<file path="config.mk">
export PLATFORM = ihp-sg13g2
export DESIGN_NAME = bus_receiver
export DESIGN_NICKNAME = d
export VERILOG_FILES = /design/src/rtl/bus_receiver.sv
export SDC_FILE = /design/constraint.sdc
export NUM_CORES = 1
export LEC_CHECK = 0
export BUFFER_PORTS_ARGS = -buffer_cell sg13g2_buf_2
export CAP_MARGIN = 10
export CORE_AREA = 35 35 128 131
export DETAILED_ROUTE_END_ITERATION = 16
export DIE_AREA = 0 0 163 166
export GPL_ROUTABILITY_DRIVEN = 0
export HOLD_SLACK_MARGIN = 0.15
export PLACE_DENSITY = 0.95
export SYNTH_ARGS = -nofsm -noshare
export SYNTH_HDL_FRONTEND = slang
export SYNTH_SLANG_ARGS = --single-unit
</file>
<file path="constraint.sdc">
create_clock -name clk -period 3.86 [get_ports clk]
set_input_delay 0.965 -clock clk [delete_from_list [all_inputs] [get_ports clk]]
set_output_delay 0.965 -clock clk [all_outputs]
set_load 0.01 [all_outputs]
</file>
<file path="src/rtl/bus_receiver.sv">
// bus_receiver: sink side of the shared tri-state data bus.
// Captures one word per cycle while the active driver's enable is high,
// buffers the words in a small FIFO with a registered head, hands them to
// the local consumer over valid/ready, and flags overflow and an idle bus.
module bus_receiver #(
  parameter int WIDTH    = 8,
  parameter int DEPTH    = 4,
  parameter int IDLE_MAX = 15
) (
  input  logic                       clk,
  input  logic                       reset,
  input  logic                       bus_en,
  input  logic [WIDTH-1:0]           bus_data,
  output logic                       bus_ready,
  output logic                       rd_valid,
  input  logic                       rd_ready,
  output logic [WIDTH-1:0]           rd_data,
  output logic [$clog2(DEPTH+1)-1:0] count,
  output logic                       overflow,
  output logic                       idle_timeout
);

  localparam int PtrW   = $clog2(DEPTH);
  localparam int CountW = $clog2(DEPTH+1);
  localparam logic [CountW-1:0] FullCount = CountW'(DEPTH);
  localparam logic [CountW-1:0] OneCount  = CountW'(1);
  localparam logic [7:0]        IdleLimit = 8'(IDLE_MAX);

  typedef enum logic {
    ACTIVE,
    IDLE
  } IdleState_e;

  logic [WIDTH-1:0]  mem_q [DEPTH];
  logic [PtrW-1:0]   wrPtr_q, wrPtr_d;
  logic [PtrW-1:0]   rdPtr_q, rdPtr_d;
  logic [CountW-1:0] count_q, count_d;
  logic [WIDTH-1:0]  rdData_q, rdData_d;
  logic              overflow_q, overflow_d;
  logic [7:0]        idleCnt_q, idleCnt_d;
  IdleState_e        state_q, state_d;

  logic fifoFull;
  logic fifoValid;
  logic doPush;
  logic doPop;

  // Handshake decode: a pop frees a slot in the same cycle, so a full FIFO
  // that is being read can still take the incoming word.
  always_comb begin
    fifoFull  = (count_q == FullCount);
    fifoValid = (count_q != '0);
    doPop     = fifoValid && rd_ready;
    doPush    = bus_en && (!fifoFull || doPop);
  end

  // Next-state for pointers, occupancy, head register and sticky overflow.
  always_comb begin
    wrPtr_d    = wrPtr_q + PtrW'(doPush);
    rdPtr_d    = rdPtr_q + PtrW'(doPop);
    count_d    = count_q;
    rdData_d   = rdData_q;
    overflow_d = overflow_q;

    case ({doPush, doPop})
      2'b10:   count_d = count_q + OneCount;
      2'b01:   count_d = count_q - OneCount;
      default: count_d = count_q;
    endcase

    // The head comes from storage when older words remain after a pop;
    // it comes straight from the bus when the new word becomes the oldest.
    if (doPop && (count_q > OneCount)) begin
      rdData_d = mem_q[rdPtr_d];
    end else if (doPush && (!fifoValid || doPop)) begin
      rdData_d = bus_data;
    end

    if (bus_en && fifoFull && !doPop) begin
      overflow_d = 1'b1;
    end
  end

  // Storage array: written only on an accepted word, so idle bus values
  // never reach the buffer.
  always_ff @(posedge clk) begin
    if (doPush && !reset) begin
      mem_q[wrPtr_q] <= bus_data;
    end
  end

  // FIFO control registers; reset drops every buffered word at once.
  always_ff @(posedge clk) begin
    if (reset) begin
      wrPtr_q    <= '0;
      rdPtr_q    <= '0;
      count_q    <= '0;
      rdData_q   <= '0;
      overflow_q <= 1'b0;
    end else begin
      wrPtr_q    <= wrPtr_d;
      rdPtr_q    <= rdPtr_d;
      count_q    <= count_d;
      rdData_q   <= rdData_d;
      overflow_q <= overflow_d;
    end
  end

  // Idle tracker next-state: count quiet cycles up to the limit, any bus
  // activity returns to ACTIVE with a cleared counter.
  always_comb begin
    idleCnt_d = idleCnt_q;
    state_d   = state_q;
    if (bus_en) begin
      idleCnt_d = 8'd0;
      state_d   = ACTIVE;
    end else begin
      if (idleCnt_q < IdleLimit) begin
        idleCnt_d = idleCnt_q + 8'd1;
      end
      if (idleCnt_d == IdleLimit) begin
        state_d = IDLE;
      end
    end
  end

  // Idle tracker state register.
  always_ff @(posedge clk) begin
    if (reset) begin
      idleCnt_q <= 8'd0;
      state_q   <= ACTIVE;
    end else begin
      idleCnt_q <= idleCnt_d;
      state_q   <= state_d;
    end
  end

  assign bus_ready    = !fifoFull || doPop;
  assign rd_valid     = fifoValid;
  assign rd_data      = rdData_q;
  assign count        = count_q;
  assign overflow     = overflow_q;
  assign idle_timeout = (state_q == IDLE);

endmodule

</file>
==> results.py, run 1 <==
metrics = {
    "critical_path": {
        "start_kind": "primary input",
        "critical_path_class": "in2out",
        "critical_path_arrival_ns": 1.39,
        "cp.required_ns": 2.89,
        "crit_fanout": 6,
        "end_kind": "output port",
    },
    "yosys": {
        "synth_top_area_frac": 0.488,
        "synth_area_leader_cell": "dfrbpq_1",
        "synth_cell_types": 31,
        "synth.most_common_cell": "mux2_1",
        "synth_common_cells": "55 x mux2_1, 53 x dfrbpq_1, 39 x o21ai_1",
        "synth_seq_area_share": 0.488,
        "synthFlopType": "dfrbpq_1",
        "netlist_instances": 292,
        "yosys_warnings": 1,
        "ys_seq_elements": 53,
        "netlist_area_um2": 5320,
        "ys_top_cells_by_area": "dfrbpq_1 49%, mux2_1 19%, o21ai_1 6.6%",
        "avgSynthCellArea_um2": 18.2,
    },
    "clock_network": {
        "cts_made_buffers": 9,
        "post-cts-setup-buffers": 0,
        "clkSinkCount": 53,
        "clock_latency_ns": 0.24,
        "cts_buffer_depth": 2,
        "cts_hold_buffers": 0,
        "ctsResizeCount": 0,
        "clk_pin_slew_worst_paths_ns": 0.05,
        "htreeDepth": 3,
        "ctsRootBufferMaster": "buf_4",
        "tritoncts": "done",
    },
    "global_routing": {
        "grt_pass1_vias": 2242,
        "grt_max_degree": 9,
        "antenna_found_initial": 0,
        "overflow": 0,
        "groute.usage.overall": 0.0468,
        "grt_pass1_wl_mm": 14.6,
    },
    "timing": {
        "rsz0062_at_grt": "false",
        "hold_violations": 0,
        "min_period_ns": 2.36,
        "worst_hold_slack_ns": 0.294,
        "drv_fanout": 0,
        "tns_ns": 0,
        "max_freq_ghz": 0.424,
        "worst_pin_slew_ns": 0.689,
        "finalMaxSlewViolations": 0,
        "fin_crit_sh": 0.610,
        "skew_ns": 0.00985,
        "slew_headroom": 0.725,
        "report.final.setup_viol": 0,
    },
    "power_and_ir_drop": {
        "p_total_uw": 1340,
        "power.density_nw_per_um2": 224,
        "p_leak_uw": 0.182,
        "ir_drop_mv": 1.64,
    },
    "floorplan": {
        "rows": 24,
        "core-area_um2": 8400,
        "chipHeight_um": 166,
        "die-width_um": 163,
        "die_area_um2": 27100,
        "start_util": 0.633,
        "taps": 0,
        "num_io_pins": 27,
    },
    "placement": {
        "io_buffers": 26,
        "postPlaceCellArea_um2": 5850,
        "dpl.hpwl_mm": 7.29,
    },
    "route": {
        "routed_wl_mm": 9.55,
        "drc": 0,
        "drt-pass1-iter-count": 4,
        "routedWlPerCell_um": 24.9,
        "vias": 2359,
        "ant_nets": 0,
        "drt_iter0_drc": 153,
        "avgViaCountPerCell": 6.14,
    },
    "layout": {
        "fin_area_um2": 6000,
        "syn2layout_area_growth_pct": 12.6,
        "nets": 395,
        "diodes": 0,
        "n_fill_cell": 377,
        "layout-drive-gt1-share": 0.115,
    },
    "flow_run": {
        "maxCapViolCount": 0,
    },
    "hold_path": {
        "worstHoldPathType": "reg2reg",
    },
    "status": {
        "status": "finished clean",
    },
}
==> area by class of cell <==
cell class                 count  area [um^2]  share of cell area
sequential                    53         2600               0.433
multi-input combinational    203         2390               0.399
tie                           53          385              0.0641
timing repair buffer          45          374              0.0623
clock buffer                   9          131              0.0218
inverter                      18          103              0.0172
clock inverter                 3         16.3             0.00272
==> through the flow <==
stage	util	cells	worst slack [ns]
final	0.714	384	1.50
after global routing	0.714	384	1.48
after CTS	0.714	384	1.50
after detailed placement	0.696	372	1.50
after global placement	0.696	372	1.52
after floorplan	-	344	1.62
==> flip-flops by register name, indices dropped and copies added (netlist names) <==
register      cells
mem_q            32
rd_data           8
idleCnt_q         4
count             3
rdPtr_q           2
wrPtr_q           2
idle_timeout      1
overflow          1
==> kinds of logic (layout without fill, tap and decap cells) <==
logic type / after synthesis / after routing / synth area share
AOI/OAI and AO/OA: 71 / 71 / 0.122
DFF: 53 / 53 / 0.488
xor gates and xnor gates: 3 / 3 / 0.00818
buffers and inverters: 35 / 75 / 0.0617
muxes: 55 / 55 / 0.187
and+or+nand+nor: 74 / 74 / 0.132
other: 1 / 53 / 0.00136
==> final timing paths <==
path | start | depth (start not counted) | end | slack, ns
setup / recovery | rd_ready | 4 | bus_ready | 1.50
hold reg to reg | mem_q[3][3] | 2 | mem_q[3][3] | 0.29
setup reg to reg | count[1] | 5 | mem_q[0][5] | 2.11
hold / removal | mem_q[3][3] | 2 | mem_q[3][3] | 0.29
==> cell usage in the layout, fill, tap and decap left out, types with 3 or more instances in the layout <==
| master | instances |
|---|---|
| a21oi_1 | 31 |
| buf_1 | 19 |
| buf_2 | 26 |
| buf_4 | 9 |
| dfrbpq_1 | 53 |
| inv_1 | 20 |
| mux2_1 | 55 |
| nand2_1 | 19 |
| nand3_1 | 17 |
| nor2_1 | 12 |
| nor2b_1 | 3 |
| nor3_1 | 4 |
| nor4_2 | 4 |
| o21ai_1 | 39 |
| tiehi | 53 |
==> power by group <==
| group | internal [uW] | total [uW] | switching, uW |
|---|---|---|---|
| logic | 118 | 216 | 98.1 |
| clock network | 88.4 | 205 | 117 |
| registers | 878 | 923 | 45.7 |
| total | 1080 | 1340 | 261 |
==> worst max-delay path, cell delays in order <==
cell and delay [ns]:
buf_2 0.08, or2_1 0.11, or2_1 0.13, buf_2 0.10
==> layer usage <==
layer	part of all wire	up-vias	track usage	wire, um
Metal4	0.072	0	0.000160	687
Metal2	0.53	1037	0.126	5050
Metal1	-	1201	-	-
Metal3	0.40	121	0.0667	3810
Metal5	0	-	0	0
(Power assumes the default switching activity.)
==> inputs of run 2 (changes only) <==
Settings changed: ABC_AREA set to 1, CORE_AREA 35 35 128 131 to 35 35 131 134, DIE_AREA 0 0 163 166 to 0 0 166 169, PLACE_DENSITY 0.95 to 0.87.
Clock period 3.86 ns to 2.1 ns, I/O delays scaled along.
==> run 2 against run 1 <==
Area after synthesis fell by 12%; total power rose by 84%; clock skew fell by 0.0020 ns; register-to-register slack got worse by 1.4 ns; critical endpoint unchanged; largest cell class unchanged.
==> results.py, run 2 <==
metrics = {
    "critical_path": {
        "critical_path_class": "in2out",
        "crit_fanout": 4,
        "cp.required_ns": 1.57,
        "start_kind": "primary input",
        "critical_path_arrival_ns": 0.95,
        "end_kind": "output port",
    },
    "timing": {
        "report.final.setup_viol": 0,
        "hold_violations": 0,
        "min_period_ns": 1.48,
        "fin_crit_sh": 0.703,
        "max_freq_ghz": 0.678,
        "skew_ns": 0.00783,
        "tns_ns": 0,
        "worst_pin_slew_ns": 0.291,
        "slew_headroom": 0.884,
        "finalMaxSlewViolations": 0,
        "drv_fanout": 0,
        "rsz0062_at_grt": "false",
    },
    "floorplan": {
        "num_io_pins": 27,
        "die-width_um": 166,
        "taps": 0,
        "core-area_um2": 9030,
        "start_util": 0.520,
        "die_area_um2": 28100,
        "chipHeight_um": 169,
        "rows": 25,
    },
    "yosys": {
        "ys_top_cells_by_area": "dfrbpq_1 55%, nand3_1 9.3%, o21ai_1 8.7%",
        "netlist_instances": 294,
        "synth_area_leader_cell": "dfrbpq_1",
        "synth.most_common_cell": "dfrbpq_1",
        "yosys_warnings": 1,
        "synth_top_area_frac": 0.553,
        "netlist_area_um2": 4690,
        "avgSynthCellArea_um2": 16.0,
        "ys_seq_elements": 53,
        "synth_common_cells": "53 x dfrbpq_1, 48 x nand3_1, 45 x o21ai_1",
        "synth_seq_area_share": 0.553,
        "synth_cell_types": 21,
        "synthFlopType": "dfrbpq_1",
    },
    "layout": {
        "layout_common_cells": "53 x dfrbpq_1, 53 x tiehi, 48 x nand3_1",
        "largest_register_ffs": 32,
        "n_fill_cell": 492,
        "stdcell_count": 389,
        "syn2layout_area_growth_pct": 15.3,
        "nets": 400,
        "layout-drive-gt1-share": 0.141,
        "fin_area_um2": 5410,
        "top_register": "mem_q",
        "diodes": 0,
    },
    "global_routing": {
        "overflow": 0,
        "grtUsagemetal4": 0,
        "antenna_found_initial": 0,
        "use_metal3": 0.0692,
        "grt_pass1_vias": 2192,
        "top_usage_layer": "Metal2",
        "use_metal2": 0.102,
        "grt_max_degree": 9,
        "grt_pass1_wl_mm": 13.7,
        "groute.usage.overall": 0.0418,
    },
    "status": {
        "status": "finished clean",
    },
    "route": {
        "drc": 0,
        "avgViaCountPerCell": 5.59,
        "routedWlPerCell_um": 22.2,
        "vias": 2176,
        "routed_wl_mm": 8.62,
        "drt_iter0_drc": 105,
        "ant_nets": 0,
        "drt-pass1-iter-count": 4,
    },
    "power_and_ir_drop": {
        "power.density_nw_per_um2": 457,
        "ir_drop_mv": 4.94,
        "p_leak_uw": 0.246,
    },
    "hold_path": {
        "worstHoldPathType": "reg2reg",
    },
    "clock_network": {
        "ctsRootBufferMaster": "buf_4",
        "cts_hold_buffers": 0,
        "post-cts-setup-buffers": 0,
        "htreeDepth": 3,
        "cts_made_buffers": 9,
        "clk_pin_slew_worst_paths_ns": 0.05,
        "clock_latency_ns": 0.24,
        "clkSinkCount": 53,
        "cts_buffer_depth": 2,
        "tritoncts": "done",
        "ctsResizeCount": 0,
    },
    "flow_run": {
        "maxCapViolCount": 0,
    },
    "placement": {
        "dpl.hpwl_mm": 6.85,
        "dp_cells": 377,
        "io_buffers": 26,
        "postPlaceCellArea_um2": 5260,
    },
}
==> run 2: cell types whose count changed in the layout (fill, tap and decap cells not counted), sizes merged, moves of 2 or more <==
cell / previous run / this run
mux2: 55 / 0
nand2: 20 / 60
nand3: 17 / 48
a21oi: 32 / 24
inv: 21 / 29
nor4: 6 / 0
o21ai: 39 / 45
nand3b: 2 / 0
nor2: 13 / 11
nor2b: 3 / 1
nor3: 5 / 3
or2: 2 / 0
xnor2: 2 / 0
==> run 2: path summary, 6_finish.rpt <==
path               start     endpoint  slack (ns)  cells after the start
max             rd_ready    bus_ready        0.62                      4
min          mem_q[1][2]  mem_q[1][2]        0.30                      2
max reg2reg     count[0]   rd_data[6]        0.68                      9
min reg2reg  mem_q[1][2]  mem_q[1][2]        0.30                      2
==> run 2: report_power, final <==
group / switching [uW] / internal (uW)
Sequential: 79.0 / 1620
Clock: 215 / 162
Combinational: 246 / 147
==> run 2: through the flow <==
stage	total power, uW	setup WS, ns	hold slack (ns)	utilization
6_report	2470	0.624	0.296	0.599
3_5_place_dp	2110	0.471	0.283	0.583
3_3_place_gp	2090	0.514	0.279	0.583
2_1_floorplan	1980	0.724	0.267	-
5_1_grt	2580	0.546	0.313	0.599
4_1_cts	2480	0.626	0.299	0.599
==> run 2: cell families (layout without fill, tap and decap cells) <==
group | Yosys count | after routing | synth area share
AOI/OAI and AO/OA | 70 | 70 | 0.136
xor gates and xnor gates | 1 | 1 | 0.00309
and+or+nand+nor | 128 | 128 | 0.235
other | 1 | 53 | 0.00155
DFF | 53 | 53 | 0.553
buffers and inverters | 41 | 84 | 0.0712
==> run 2: layout make-up <==
cell class	instances	area (um^2)	share of cell area
flip-flops and latches	53	2600	0.480
clock buffers	9	131	0.0242
repair buffers	46	381	0.0704
tie cells	53	385	0.0711
inverters	26	145	0.0268
clock inverters	3	16.3	0.00302
multi-input cells	199	1750	0.324
==> run 2: critical path, cell delays in order <==
cell     delay (ns)
buf_2          0.07
inv_1          0.07
nand3_1        0.15
buf_2          0.13
==> run 2: metal layers <==
metal   vias up  wire length, um  share of wire
Metal5        -                0              0
Metal4        0              157          0.018
Metal3       37             4010           0.46
Metal2      982             4460           0.52
Metal1     1157                -              -
